`config.mk`:
```
export PLATFORM = ihp-sg13g2
export DESIGN_NAME = adp_bscan_ctrl_flat
export DESIGN_NICKNAME = d
export VERILOG_FILES = /design/src/rtl/adp_bscan_ctrl_if.sv /design/src/rtl/adp_bscan_ctrl.sv /design/src/flat_wrapper.sv
export SDC_FILE = /design/constraint.sdc
export NUM_CORES = 1
export LEC_CHECK = 0
export BUFFER_PORTS_ARGS = -buffer_cell sg13g2_buf_2
export CORE_AREA = 20 20 150 249
export DETAILED_ROUTE_END_ITERATION = 12
export DIE_AREA = 0 0 170 269
export GPL_ROUTABILITY_DRIVEN = 0
export PLACE_DENSITY = 0.46
export SYNTH_ARGS = -nofsm -noshare
export SYNTH_HDL_FRONTEND = slang
export SYNTH_SLANG_ARGS = --single-unit
export TNS_END_PERCENT = 20
```
`constraint.sdc`:
```
create_clock -name clk -period 3.5 [get_ports clk]
set_clock_uncertainty 0.1 [all_clocks]
set_input_delay 0.525 -clock clk [delete_from_list [all_inputs] [get_ports clk]]
set_output_delay 0.525 -clock clk [all_outputs]
set_load 0.1 [all_outputs]
```
`src/rtl/adp_bscan_ctrl_if.sv`:
```
// Command/response handshake bundle for the boundary-scan controller.
// The master issues commands and takes responses; the slave is the controller.
interface adp_bscan_ctrl_if #(
  parameter int NUM_CELLS = 49
) ();
  logic                 cmd_valid;
  logic                 cmd_ready;
  logic [1:0]           cmd_op;
  logic [NUM_CELLS-1:0] cmd_data;
  logic                 rsp_valid;
  logic                 rsp_ready;
  logic [NUM_CELLS-1:0] rsp_data;
  logic                 rsp_err;

  modport master (
    output cmd_valid, cmd_op, cmd_data, rsp_ready,
    input  cmd_ready, rsp_valid, rsp_data, rsp_err
  );

  modport slave (
    input  cmd_valid, cmd_op, cmd_data, rsp_ready,
    output cmd_ready, rsp_valid, rsp_data, rsp_err
  );
endinterface

```
`src/rtl/adp_bscan_ctrl.sv`:
```
// Boundary-scan chain controller: sequences capture/shift/update on a
// NUM_CELLS-long chain per command and returns the serially read-out data.
module adp_bscan_ctrl #(
  parameter int NUM_CELLS = 49
) (
  input  logic            clk,
  input  logic            rst,
  adp_bscan_ctrl_if.slave bus,
  output logic            adp_bscan_start,
  output logic            adp_bscan_se,
  output logic            adp_bscan_shift_sel,
  output logic            adp_bscan_oe,
  output logic            adp_bscan_out_sel,
  input  logic            adp_bscan_end
);
  localparam int CNT_W = $clog2(NUM_CELLS);
  localparam logic [CNT_W-1:0] CNT_LAST = CNT_W'(NUM_CELLS - 1);

  localparam logic [1:0] OP_SCAN  = 2'b00;
  localparam logic [1:0] OP_SHIFT = 2'b01;
  localparam logic [1:0] OP_MODE  = 2'b10;
  localparam logic [1:0] OP_RSVD  = 2'b11;

  typedef enum logic [2:0] {
    IDLE    = 3'd0,
    CAPTURE = 3'd1,
    SHIFT   = 3'd2,
    UPDATE  = 3'd3,
    RESP    = 3'd4
  } state_e;

  state_e               state_q, state_d;
  logic [CNT_W-1:0]     cnt_q, cnt_d;
  logic [1:0]           op_q, op_d;
  logic [NUM_CELLS-1:0] tx_q, tx_d;
  logic [NUM_CELLS-1:0] rx_q, rx_d;
  logic                 err_q, err_d;
  logic                 out_sel_q, out_sel_d;

  // tx_q shifts MSB-first onto start; rx_q fills from the LSB so the first bit read lands in the MSB
  always_comb begin
    state_d   = state_q;
    cnt_d     = cnt_q;
    op_d      = op_q;
    tx_d      = tx_q;
    rx_d      = rx_q;
    err_d     = err_q;
    out_sel_d = out_sel_q;
    case (state_q)
      IDLE: begin
        cnt_d = '0;
        if (bus.cmd_valid) begin
          op_d  = bus.cmd_op;
          tx_d  = bus.cmd_data;
          err_d = (bus.cmd_op == OP_RSVD);
          case (bus.cmd_op)
            OP_SCAN:  state_d = CAPTURE;
            OP_SHIFT: state_d = SHIFT;
            OP_MODE: begin
              state_d   = RESP;
              out_sel_d = bus.cmd_data[0];
            end
            default:  state_d = RESP;
          endcase
        end else begin
          state_d = IDLE;
        end
      end
      CAPTURE: begin
        cnt_d   = '0;
        state_d = SHIFT;
      end
      SHIFT: begin
        tx_d = {tx_q[NUM_CELLS-2:0], 1'b0};
        rx_d = {rx_q[NUM_CELLS-2:0], adp_bscan_end};
        if (cnt_q == CNT_LAST) begin
          state_d = (op_q == OP_SCAN) ? UPDATE : RESP;
        end else begin
          cnt_d   = cnt_q + CNT_W'(1);
          state_d = SHIFT;
        end
      end
      UPDATE: state_d = RESP;
      RESP: begin
        if (bus.rsp_ready) begin
          state_d = IDLE;
        end else begin
          state_d = RESP;
        end
      end
      default: state_d = IDLE;
    endcase
  end

  always_ff @(posedge clk or posedge rst) begin
    if (rst) begin
      state_q   <= IDLE;
      cnt_q     <= '0;
      op_q      <= OP_SCAN;
      tx_q      <= '0;
      rx_q      <= '0;
      err_q     <= 1'b0;
      out_sel_q <= 1'b0;
    end else begin
      state_q   <= state_d;
      cnt_q     <= cnt_d;
      op_q      <= op_d;
      tx_q      <= tx_d;
      rx_q      <= rx_d;
      err_q     <= err_d;
      out_sel_q <= out_sel_d;
    end
  end

  // Chain strobes decode only from the state register, so reset silences them at once
  always_comb begin
    bus.cmd_ready       = 1'b0;
    bus.rsp_valid       = 1'b0;
    adp_bscan_start     = 1'b0;
    adp_bscan_se        = 1'b0;
    adp_bscan_shift_sel = 1'b0;
    adp_bscan_oe        = 1'b0;
    case (state_q)
      IDLE:    bus.cmd_ready = 1'b1;
      CAPTURE: adp_bscan_se  = 1'b1;
      SHIFT: begin
        adp_bscan_se        = 1'b1;
        adp_bscan_shift_sel = 1'b1;
        adp_bscan_start     = tx_q[NUM_CELLS-1];
      end
      UPDATE:  adp_bscan_oe  = 1'b1;
      RESP:    bus.rsp_valid = 1'b1;
      default: bus.cmd_ready = 1'b0;
    endcase
  end

  assign bus.rsp_data      = rx_q;
  assign bus.rsp_err       = err_q;
  assign adp_bscan_out_sel = out_sel_q;
endmodule

```
`src/flat_wrapper.sv`:
```
// flat-port wrapper written by rule: the top's interface ports become plain ports
module adp_bscan_ctrl_flat 
#(
  parameter int NUM_CELLS = 49
)
  (clk, rst, adp_bscan_start, adp_bscan_se, adp_bscan_shift_sel, adp_bscan_oe, adp_bscan_out_sel, adp_bscan_end, bus_cmd_valid, bus_cmd_op, bus_cmd_data, bus_rsp_ready, bus_cmd_ready, bus_rsp_valid, bus_rsp_data, bus_rsp_err);
  adp_bscan_ctrl_if #(.NUM_CELLS(NUM_CELLS)) bus_i ();
  input  logic clk;
  input  logic rst;
  output logic adp_bscan_start;
  output logic adp_bscan_se;
  output logic adp_bscan_shift_sel;
  output logic adp_bscan_oe;
  output logic adp_bscan_out_sel;
  input  logic adp_bscan_end;
  input wire logic [$bits(bus_i.cmd_valid)-1:0] bus_cmd_valid;
  input wire logic [$bits(bus_i.cmd_op)-1:0] bus_cmd_op;
  input wire logic [$bits(bus_i.cmd_data)-1:0] bus_cmd_data;
  input wire logic [$bits(bus_i.rsp_ready)-1:0] bus_rsp_ready;
  output wire logic [$bits(bus_i.cmd_ready)-1:0] bus_cmd_ready;
  output wire logic [$bits(bus_i.rsp_valid)-1:0] bus_rsp_valid;
  output wire logic [$bits(bus_i.rsp_data)-1:0] bus_rsp_data;
  output wire logic [$bits(bus_i.rsp_err)-1:0] bus_rsp_err;
  assign bus_i.cmd_valid = bus_cmd_valid;
  assign bus_i.cmd_op = bus_cmd_op;
  assign bus_i.cmd_data = bus_cmd_data;
  assign bus_i.rsp_ready = bus_rsp_ready;
  assign bus_cmd_ready = bus_i.cmd_ready;
  assign bus_rsp_valid = bus_i.rsp_valid;
  assign bus_rsp_data = bus_i.rsp_data;
  assign bus_rsp_err = bus_i.rsp_err;
  adp_bscan_ctrl #(.NUM_CELLS(NUM_CELLS)) u_core (.clk(clk), .rst(rst), .bus(bus_i), .adp_bscan_start(adp_bscan_start), .adp_bscan_se(adp_bscan_se), .adp_bscan_shift_sel(adp_bscan_shift_sel), .adp_bscan_oe(adp_bscan_oe), .adp_bscan_out_sel(adp_bscan_out_sel), .adp_bscan_end(adp_bscan_end));
endmodule
```
Word level (Yosys, flattened, before mapping)
Cells that the tools add are included.
{"block": "word_totals", "ff_bits": 111, "word_cells": 45}
{"block": "op_classes", "n_addsub": 1, "eq_ne": 10, "mux": 16, "n_reduce_logical": 11}
{"operator": "case mux 49 bit (2 select lines)", "count": 1}
{"operator": "2-to-1 mux 49 bit", "count": 1}
{"operator": "case mux 3 bit (5 select lines)", "count": 1}
{"operator": "2-to-1 mux 3 bit", "count": 4}
{"operator": "case mux 6 bit (2 select lines)", "count": 1}
{"operator": "adder 6 x 1 -> 6 bit (second input constant)", "count": 1}
{"operator": "== test 3 x 2 -> 1 bit (second input constant)", "count": 2}
{"operator": "== test 6 bit (second input constant)", "count": 1}
{"operator": "2-to-1 mux 1 bit", "count": 6}
{"operator": "2-to-1 mux 6 bit", "count": 1}
{"operator": "case mux 3 bit (2 select lines)", "count": 1}
{"operator": "AND reduction 2 bit", "count": 3}
{"operator": "== test 2 bit (second input constant)", "count": 2}
{"operator": "logical NOT 2 bit", "count": 2}
{"operator": "inequality test 2 bit (second input constant)", "count": 2}
{"operator": "nonzero test 2 bit", "count": 2}
{"operator": "OR reduction 2 bit", "count": 2}
{"operator": "== test 3 x 1 -> 1 bit (second input constant)", "count": 1}
{"operator": "== test 3 bit (second input constant)", "count": 1}
{"operator": "logical NOT 3 bit", "count": 1}
{"operator": "AND reduction 3 bit", "count": 1}
{"operator": "== test 2 x 1 -> 1 bit (second input constant)", "count": 1}

Longest topological paths before layout
Gate-level depths: netlist of run 1.
{"block": "logic_depth", "word_depth": 4, "ltp_mapped": 8}

Least setup slack after synthesis of run 1
Ideal clock, no wire load.
{"block": "synth_path", "path_type": "flip-flop to output port", "start": "register u_core.state_q[2]", "end": "output adp_bscan_oe", "t_arrival_ns": 1.334, "path_slack_ns": 1.541, "stages_incl_launch_ff": 3, "n_path_buf": 1, "path_cell_list": "dfrbpq_1 -> buf_1 -> nor3_1"}
{"block": "synth_via", "elab_chain_cells": 2}
{"element": "from (decl)", "line_no": "adp_bscan_ctrl.sv:32", "rtl": "state_e state_q, state_d;"}
{"element": "from (signal assigned)", "line_no": "adp_bscan_ctrl.sv:105", "rtl": "state_q <= state_d;"}
{"element": "== test 3 x 2 -> 1 bit", "line_no": "adp_bscan_ctrl.sv:123", "rtl": "case (state_q)"}
{"element": "2-to-1 mux 1 bit", "line_no": "adp_bscan_ctrl.sv:123"}
{"element": "to (decl)", "line_no": "flat_wrapper.sv:13", "rtl": "output logic adp_bscan_oe;"}
No other way between the ends.

Final worst setup path of run 1
{"block": "layout_path", "start": "register u_core.state_q[1]", "end": "output adp_bscan_oe"}
The elaborated chain is that of the path after synthesis.

==> impl_metrics.yaml, run 1 <==
placed_design:
  detailed_place_hpwl_um: 13700
  dp_cells: 541
  place_area_um2: 9730
  pre_cts_slack_ns: 1.62
  port-buffer-count: 112
clocking:
  worst_skew_pair.late_latency_ns: 0.30
  clkSlewWorstSetupHoldPaths_ns: 0.03
  tritoncts: "done"
  ctsRootBufferMaster: "sg13g2_buf_8"
  cts_hold_repair.buffers: 0
  cts_buffers: 17
  cts.htree.levels: 4
  post_cts.resized_instances: 0
  clock_sink_count: 111
  clock_tree.buffer_depth: 2
  post-cts-setup-buffer-count: 0
floorplan:
  core.rowCount: 59
  ioPinCount: 113
  tapCellCount: 0
  chipWidth_um: 170
  die_h_um: 269
  core_area_um2: 28900
  floorplan.initialDensity_pct: 30.0
  floorplan.die_area_um2: 45700
timing:
  drv_fanout: 1
  fin_crit_ns: 1.80
  tightest_slew_ns: 0.275
  max_freq_ghz: 0.555
  finalCritPeriodShare_pct: 51.5
  setup_violations: 0
  worst_slew_margin_rel_pct: 89.0
  hold_ws_ns: 0.183
  worst_slack_ns: 1.70
  fin_setup_tns_ns: 0
  drv_slew: 0
  grt_setup_unrepaired: "no"
  timing.final.hold_violations: 0
global_routing:
  grtUsageTotal_pct: 5.30
  maximum_number_of_pins_on_one_net_before_global_route_repair: 17
  globalRoute.totalOverflow: 0
  first_global_vias: 3769
  grt_pass1_wl_um: 26800
  initial_antenna_violation_count: 0
route:
  route.antenna.remaining_nets: 0
  via_count: 3426
  drt_iter0_markers: 123
  routed_via_density: 6.13
  first_pass_drt_iterations: 4
  route.detailed.wl_per_inst_um: 31.7
  routed_wl_um: 17700
  route.detailed.drc: 0
critical_path:
  crit-reg2reg-launch: "u_core.state_q[2]"
  timing.critical_path.required_ns: 2.87
  arrival_ns: 1.18
  path_cells: "buf_1 > inv_1 > nor3_1 > buf_2"
  path_max_fanout: 8
  timing_worst_setup_path_type: "register to output pin"
  critPathBufInv: 3
  critPathLaunchType: "register"
  critical-path-slowest-cell: "sg13g2_buf_2"
  timing.critical_path.to_type: "output pin"
  crit_family: "buffers and inverters"
  crit_path_max_incr_delay_ns: 0.26
  crit_path_start: "u_core.state_q[1]"
final_layout:
  layout.cells.most_common_list: "sg13g2_buf_2 (113), sg13g2_dfrbpq_1 (111), sg13g2_nor2_1 (59), sg13g2_buf_1 (56), sg13g2_mux2_1 (53)"
  final_common_cell: "sg13g2_buf_2"
  fraction_of_layout_instances_using_a_drive_strength_above_1_pct: 24.2
  num-nets-final: 616
  antenna_cells_inserted: 0
  finish.cell_count_without_fillers: 559
  area_growth_syn_to_layout_pct: 21.0
  stdcell_area_um2: 10500
worst_hold_path:
  worstHoldStart: "u_core.bus.rsp_err"
  worstHoldPathType: "register to register"
yosys:
  yosys_register_bits: 111
  netlist_area_um2: 8660
  ys_seq_area_share_pct: 62.8
  ys.warnings.count: 1
  syn_area_per_cell_um2: 21.5
  postSynthNetCount: 459
  postSynthCellCount: 403
  synth_cell_type_count: 27
  ys.flop_type: "sg13g2_dfrbpq_1"
pwr:
  power.ir.vdd_worst_uv: 3060
  power-per-cell-area_nw_per_um2: 474
  cellLeakagePower_nw: 1220
flow_run:
  cap_violations: 0
run_status:
  status: "finished with violations"
  failed_checks: "fanout limit"
==> Yosys cell counts (4+ instances only) <==
cell	number	area, um^2
sg13g2_a21oi_1	49	445
sg13g2_a22oi_1	50	542
sg13g2_buf_1	10	72.6
sg13g2_buf_2	9	81.6
sg13g2_buf_4	8	116
sg13g2_buf_8	4	94.3
sg13g2_dfrbpq_1	111	5440
sg13g2_inv_1	7	38.1
sg13g2_mux2_1	53	962
sg13g2_nand2_1	7	50.8
sg13g2_nor2_1	59	428
sg13g2_nor3_1	6	54.4
sg13g2_o21ai_1	6	54.4
==> power by group <==
part           switching (mW)  internal [mW]
clock                   0.367          0.685
combinational           0.955          0.471
sequential              0.173           2.31
total                    1.50           3.47
==> flip-flops by register name, indices dropped and copies added, names as in the netlist <==
register	count
u_core.bus.rsp_err	1
u_core.cnt_q	6
u_core.tx_q	49
u_core.state_q	3
u_core.op_q	2
u_core.bus.rsp_data	49
u_core.adp_bscan_out_sel	1
==> per-stage QoR <==
stage | power (mW) | utilization, %
after global placement | 3.93 | 33.6
after floorplan | 3.64 | -
after detailed placement | 3.95 | 33.6
after global routing | 5.18 | 36.3
after CTS | 5.01 | 36.3
final | 4.96 | 36.3
==> metal layers <==
layer	vias to the layer above	wire length (um)	track usage, %
Metal5	-	5	0
Metal2	1559	8720	12.2
Metal4	2	70	0
Metal3	19	8910	9.28
Metal1	1846	-	-
==> kinds of logic after synthesis <==
logic type	count (synthesis)	share of synthesized area [%]
multiplexers	53	11.1
XOR/XNOR	3	0.503
AO/OA/AOI/OAI	107	12.3
buffers and inverters	38	4.65
flip-flops	111	62.8
AND/OR/NAND/NOR	91	8.59
==> worst register-to-register path, stage delays in order (launching register included) <==
cell and delay (ns):
sg13g2_dfrbpq_1 0.26, sg13g2_nor2_2 0.09, sg13g2_nand2_2 0.05, sg13g2_buf_1 0.17
sg13g2_buf_1 0.22, sg13g2_buf_1 0.22, sg13g2_buf_1 0.19, sg13g2_buf_1 0.17
sg13g2_nor2_1 0.06, sg13g2_a21oi_1 0.07
==> path summary, 6_finish.rpt <==
kind,end,slack [ns],cells past startpoint
max in group asynchronous,u_core.tx_q[11],1.95,6
min in group asynchronous,u_core.bus.rsp_data[22],0.46,2
min,u_core.bus.rsp_err,0.18,2
min reg2reg,u_core.bus.rsp_err,0.18,2
max,adp_bscan_oe,1.70,4
max reg2reg,u_core.tx_q[32],1.78,9
==> final cells by class <==
cell class	instances	area, um^2
Sequential cell	111	5440
Clock inverter	1	5.44
Timing Repair Buffer	169	1430
Clock buffer	17	749
Inverter	7	38.1
Fill cell	1821	18400
Multi-Input combinational cell	254	2820
Note: power is estimated with default switching activity, not from simulation.
==> run 2: changes to the inputs <==
Settings changed: PLACE_DENSITY 0.46 to 0.48.
Clock period 3.5 ns to 1.44 ns, I/O delays scaled along.
==> run 2 against run 1 <==
Against the previous run:
- the flow still finishes with violations (fanout limit)
- power up 150%
- critical path type unchanged
- critical path depth unchanged
- setup slack worse by 1.6 ns
- highest routed layer is now Metal4
- largest power group unchanged
- clock power increased by 140%
==> impl_metrics.yaml, run 2 (synthesized netlist as in run 1, its figures left out) <==
pwr:
  pwr-share-comb_pct: 30.4
  totalPowerFinal_mw: 12.3
  p_int_mw: 8.66
  power-per-cell-area_nw_per_um2: 1130
  netSwitchingPower_mw: 3.67
  seqPwrFrac_pct: 49.0
  power.ir.vdd_worst_uv: 14600
  net_sw_share_pct: 29.8
  cellLeakagePower_nw: 1200
  p_clk_share_pct: 20.6
run_status:
  failed_checks: "fanout limit"
  status: "finished with violations"
route:
  route.detailed.wl_per_inst_um: 31.0
  drt_iter0_markers: 103
  routed_via_density: 6.03
  first_pass_drt_iterations: 4
  routed_wl_um: 17900
  route.detailed.drc: 0
  route.antenna.remaining_nets: 0
  via_count: 3492
floorplan:
  die_h_um: 269
  core.rowCount: 59
  ioPinCount: 113
  chipWidth_um: 170
  core_area_um2: 28900
  tapCellCount: 0
  floorplan.initialDensity_pct: 30.0
  floorplan.die_area_um2: 45700
timing:
  drv_fanout: 1
  fin_setup_tns_ns: 0
  setup_violations: 0
  drv_slew: 0
  worst_slew_margin_rel_pct: 89.5
  hold_ws_ns: 0.0261
  tightest_slew_ns: 0.263
  worst_slack_ns: 0.0912
  grt_setup_unrepaired: "no"
  finalCritPeriodShare_pct: 93.7
  max_freq_ghz: 0.741
  fin_crit_ns: 1.35
  timing.final.hold_violations: 0
global_routing:
  maximum_number_of_pins_on_one_net_before_global_route_repair: 17
  grt_pass1_wl_um: 27600
  initial_antenna_violation_count: 0
  first_global_vias: 3808
  globalRoute.totalOverflow: 0
  grtUsageTotal_pct: 5.45
clocking:
  clock_tree.buffer_depth: 2
  clkSlewWorstSetupHoldPaths_ns: 0.03
  clock_sink_count: 111
  worst_skew_pair.late_latency_ns: 0.29
  ctsRootBufferMaster: "sg13g2_buf_8"
  cts.htree.levels: 4
  cts_buffers: 17
  tritoncts: "done"
critical_path:
  critical-path-slowest-cell: "sg13g2_dfrbpq_2"
  path_max_fanout: 7
  rr_worst_depth: 6
  critPathLaunchType: "register"
  timing_worst_setup_path_type: "register to output pin"
  regToRegSetupSlack_ns: 0.09
  r2r_end: "u_core.bus.rsp_data[11]"
  crit_path_max_incr_delay_ns: 0.23
  timing.critical_path.to_type: "output pin"
  timing.critical_path.required_ns: 1.12
  crit-reg2reg-launch: "u_core.state_q[0]"
  path_cells: "buf_1 > inv_1 > nor3_2 > buf_4"
  arrival_ns: 1.03
final_layout:
  antenna_cells_inserted: 0
  seq_area_um2: 5440
  filler_cell_count: 1805
  num-nets-final: 636
  layout.cells.most_common_list: "sg13g2_buf_2 (119), sg13g2_dfrbpq_1 (110), sg13g2_nor2_1 (59), sg13g2_buf_1 (56), sg13g2_mux2_1 (53)"
  area_of_the_multi_input_gates_um2: 2830
  area_growth_syn_to_layout_pct: 25.5
  stdcell_area_um2: 10900
  final_common_cell: "sg13g2_buf_2"
  fraction_of_layout_instances_using_a_drive_strength_above_1_pct: 27.1
placed_design:
  detailed_place_hpwl_um: 14200
  pre_cts_slack_ns: 0.160
  port-buffer-count: 112
  place_area_um2: 10000
flow_run:
  cap_violations: 0
worst_hold_path:
  worstHoldPathType: "primary input to register"
  worstHoldStart: "bus_cmd_data[0]"
  holdPathStages: 3
  holdPathEnd: "u_core.tx_q[0]"
## run 2: power groups by stage
stage | Combinational [mW] | Sequential, mW | Clock, mW
2_1_floorplan | 1.92 | 6.90 | 0
3_3_place_gp | 3.69 | 6.08 | 0
3_5_place_dp | 3.75 | 6.10 | 0
4_1_cts | 3.78 | 6.06 | 2.60
5_1_grt | 4.05 | 6.14 | 2.71
6_report | 3.74 | 6.05 | 2.54
## run 2: how the worst max path moves through the flow
stage | start | end | slack (ns) | cells after the start
floorplan | u_core.state_q[0] | adp_bscan_start | -0.16 | 6
global placement | u_core.state_q[0] | u_core.tx_q[30] | 0.21 | 6
detailed placement | u_core.state_q[0] | u_core.bus.rsp_data[12] | 0.16 | 5
CTS | u_core.state_q[0] | adp_bscan_start | -0.0008 | 5
global route | u_core.state_q[0] | u_core.bus.rsp_data[11] | 0.008 | 6
finish | u_core.state_q[1] | adp_bscan_oe | 0.09 | 4
## run 2: critical path: cells and delay by family, from the launching register on
kind	cells	cell delay, ns
buf+inv	3	0.40
simple gates	1	0.10
flops	1	0.23
## run 2: what timing repair did
item                                   4_1_cts  5_1_grt
setup buffers                                0        2
endpoints found under the hold margin        2        0
hold buffers                                 2        0
resized for setup                            5        3
setup endpoints to repair                    4        5
## run 2: metrics by stage
stage	util, %	cells
after floorplan	-	403
final	37.6	579
after CTS	37.5	577
after global placement	34.7	557
after detailed placement	34.7	557
after global routing	37.6	579
## run 2: per-layer routing
| metal | wire length [um] | share of wire [%] | global-route usage, % |
|---|---|---|---|
| Metal2 | 9550 | 53 | 13.6 |
| Metal3 | 8230 | 46 | 8.68 |
| Metal4 | 149 | 0.83 | 0 |
| Metal5 | 0 | 0 | 0 |
## run 2: final cells by class
type / count / share of cell area (%)
Clock buffer: 17 / 6.90
Timing Repair Buffer: 189 / 16.6
Clock inverter: 1 / 0.0501
Multi-Input combinational cell: 254 / 26.0
Inverter: 7 / 0.401
Sequential cell: 111 / 50.1
==> run 3: changes to the inputs <==
Settings changed: CORE_AREA 20 20 150 249 to 20 20 123 202, DIE_AREA 0 0 170 269 to 0 0 143 222, PLACE_DENSITY 0.48 to 0.72.
==> run 3 against run 2 <==
Against the previous run:
- the flow still finishes with violations (fanout limit)
- critical path depth stayed put
- power fell by 0.84%
- cell area is 0.73% lower
- fmax fell by 0.86%
- sequential cell count stayed put
- register-to-register slack better by 0.12 ns
- largest power group unchanged
==> impl_metrics.yaml, run 3 (synthesized netlist as in run 1, its figures left out) <==
floorplan:
  core.rowCount: 47
  tapCellCount: 0
  floorplan.die_area_um2: 31700
  floorplan.initialDensity_pct: 47.4
  ioPinCount: 113
  core_area_um2: 18200
  die_h_um: 222
  chipWidth_um: 143
critical_path:
  regToRegSetupSlack_ns: 0.21
  timing_worst_setup_path_type: "register to output pin"
  critPathLaunchType: "register"
  path_cells: "buf_1 > inv_1 > nor3_2 > buf_8"
  path_max_fanout: 8
  timing.critical_path.to_type: "output pin"
  crit_path_max_incr_delay_ns: 0.21
  critical-path-slowest-cell: "sg13g2_dfrbpq_1"
  arrival_ns: 1.04
  r2r_end: "u_core.bus.rsp_data[12]"
  crit-reg2reg-launch: "u_core.state_q[0]"
  rr_worst_depth: 6
  timing.critical_path.required_ns: 1.12
worst_hold_path:
  holdPathEnd: "u_core.bus.rsp_data[0]"
  holdPathStages: 2
  worstHoldPathType: "primary input to register"
  worstHoldStart: "adp_bscan_end"
route:
  routed_wl_um: 16300
  route.detailed.drc: 0
  route.antenna.remaining_nets: 0
  route.detailed.wl_per_inst_um: 28.5
  via_count: 3553
  routed_via_density: 6.19
  first_pass_drt_iterations: 5
  drt_iter0_markers: 164
pwr:
  power.ir.vdd_worst_uv: 10200
  totalPowerFinal_mw: 12.2
  power-per-cell-area_nw_per_um2: 1130
  cellLeakagePower_nw: 553
global_routing:
  initial_antenna_violation_count: 0
  first_global_vias: 3742
  grtUsageTotal_pct: 7.29
  maximum_number_of_pins_on_one_net_before_global_route_repair: 17
  grt_pass1_wl_um: 25700
  globalRoute.totalOverflow: 0
timing:
  drv_fanout: 1
  worst_slack_ns: 0.0795
  tightest_slew_ns: 0.240
  drv_slew: 0
  finalCritPeriodShare_pct: 94.5
  grt_setup_unrepaired: "yes"
  fin_crit_ns: 1.36
  timing.final.hold_violations: 0
  worst_slew_margin_rel_pct: 90.4
  setup_violations: 0
  max_freq_ghz: 0.735
final_layout:
  final_common_cell: "sg13g2_buf_2"
  num-nets-final: 631
  fraction_of_layout_instances_using_a_drive_strength_above_1_pct: 26.8
  filler_cell_count: 900
  antenna_cells_inserted: 0
  final_util_pct: 59.1
  area_growth_syn_to_layout_pct: 24.6
  layout.cells.most_common_list: "sg13g2_buf_2 (119), sg13g2_dfrbpq_1 (111), sg13g2_nor2_1 (59), sg13g2_buf_1 (54), sg13g2_mux2_1 (53)"
clocking:
  post-cts-setup-buffer-count: 0
  worst_skew_pair.late_latency_ns: 0.30
  clock_tree.buffer_depth: 2
  clkSlewWorstSetupHoldPaths_ns: 0.03
  ctsRootBufferMaster: "sg13g2_buf_8"
  cts_buffers: 17
  cts.htree.levels: 4
  clock_sink_count: 111
  tritoncts: "done"
run_status:
  failed_checks: "fanout limit"
  status: "finished with violations"
placed_design:
  pre_cts_slack_ns: 0.195
  detailed_place_hpwl_um: 13000
  port-buffer-count: 112
flow_run:
  cap_violations: 0
==> run 3: cell types whose count changed in the layout (fill, tap and decap cells not counted) <==
cell	delta
sg13g2_dfrbpq_2	-1
sg13g2_buf_8	-2
sg13g2_buf_1	-2
sg13g2_dlygate4sd3_1	-1
sg13g2_dfrbpq_1	+1
==> run 3: worst max-delay path, delay by kind of cell, from the launching register on <==
family | cells | cell delay, ns
and+or+nand+nor | 1 | 0.13
buffers and inverters | 3 | 0.42
DFF | 1 | 0.21
==> run 3: how the worst max path moves through the flow <==
stage                 startpoint                      end  depth (start not counted)
5_1_grt        u_core.state_q[0]            bus_rsp_valid                          5
3_3_place_gp   u_core.state_q[0]   u_core.bus.rsp_data[7]                          6
3_5_place_dp   u_core.state_q[0]  u_core.bus.rsp_data[12]                          6
2_1_floorplan  u_core.state_q[0]          adp_bscan_start                          6
6_report       u_core.state_q[1]             adp_bscan_oe                          4
4_1_cts        u_core.state_q[0]      adp_bscan_shift_sel                          5
==> run 3: final cells by class <==
| class | count | area (um^2) | share of cell area (%) |
|---|---|---|---|
| flip-flops and latches | 111 | 5440 | 50.4 |
| multi-input cells | 254 | 2830 | 26.2 |
| repair buffers | 184 | 1720 | 16.0 |
| clock buffers | 17 | 749 | 6.95 |
| inverters | 7 | 43.5 | 0.404 |
| clock inverters | 1 | 5.44 | 0.0505 |
==> run 3: per-stage QoR <==
step / TNS (ns) / cells / hold slack [ns] / cell area (um^2)
floorplan: -2.82 / 403 / 0.168 / 8670
global placement: 0 / 555 / 0.174 / 9980
detailed placement: 0 / 555 / 0.180 / 9980
CTS: 0 / 574 / 0.00208 / 10800
global route: -0.0180 / 574 / 0.000190 / 10800
finish: 0 / 574 / 0.0213 / 10800
==> run 3: routing by layer <==
| layer | track usage (%) | wire [um] | vias to the layer above |
|---|---|---|---|
| Metal1 | - | - | 1876 |
| Metal4 | 0 | 236 | 0 |
| Metal3 | 11.7 | 7600 | 77 |
| Metal2 | 18.1 | 8500 | 1600 |
| Metal5 | 0 | 0 | - |
==> run 3: what timing repair did <==
item	4_1_cts	5_1_grt
setup endpoints to repair	1	5
gates resized for setup	1	5
pin swaps	0	0
endpoints found under the hold margin	1	0
hold buffers	1	0
==> run 3: power breakdown <==
group          total [mW]  internal (mW)  switching (mW)
logic                3.69           1.33            2.35
clock network        2.49           1.66           0.831
registers            6.04           5.62           0.423
total                12.2           8.62            3.61
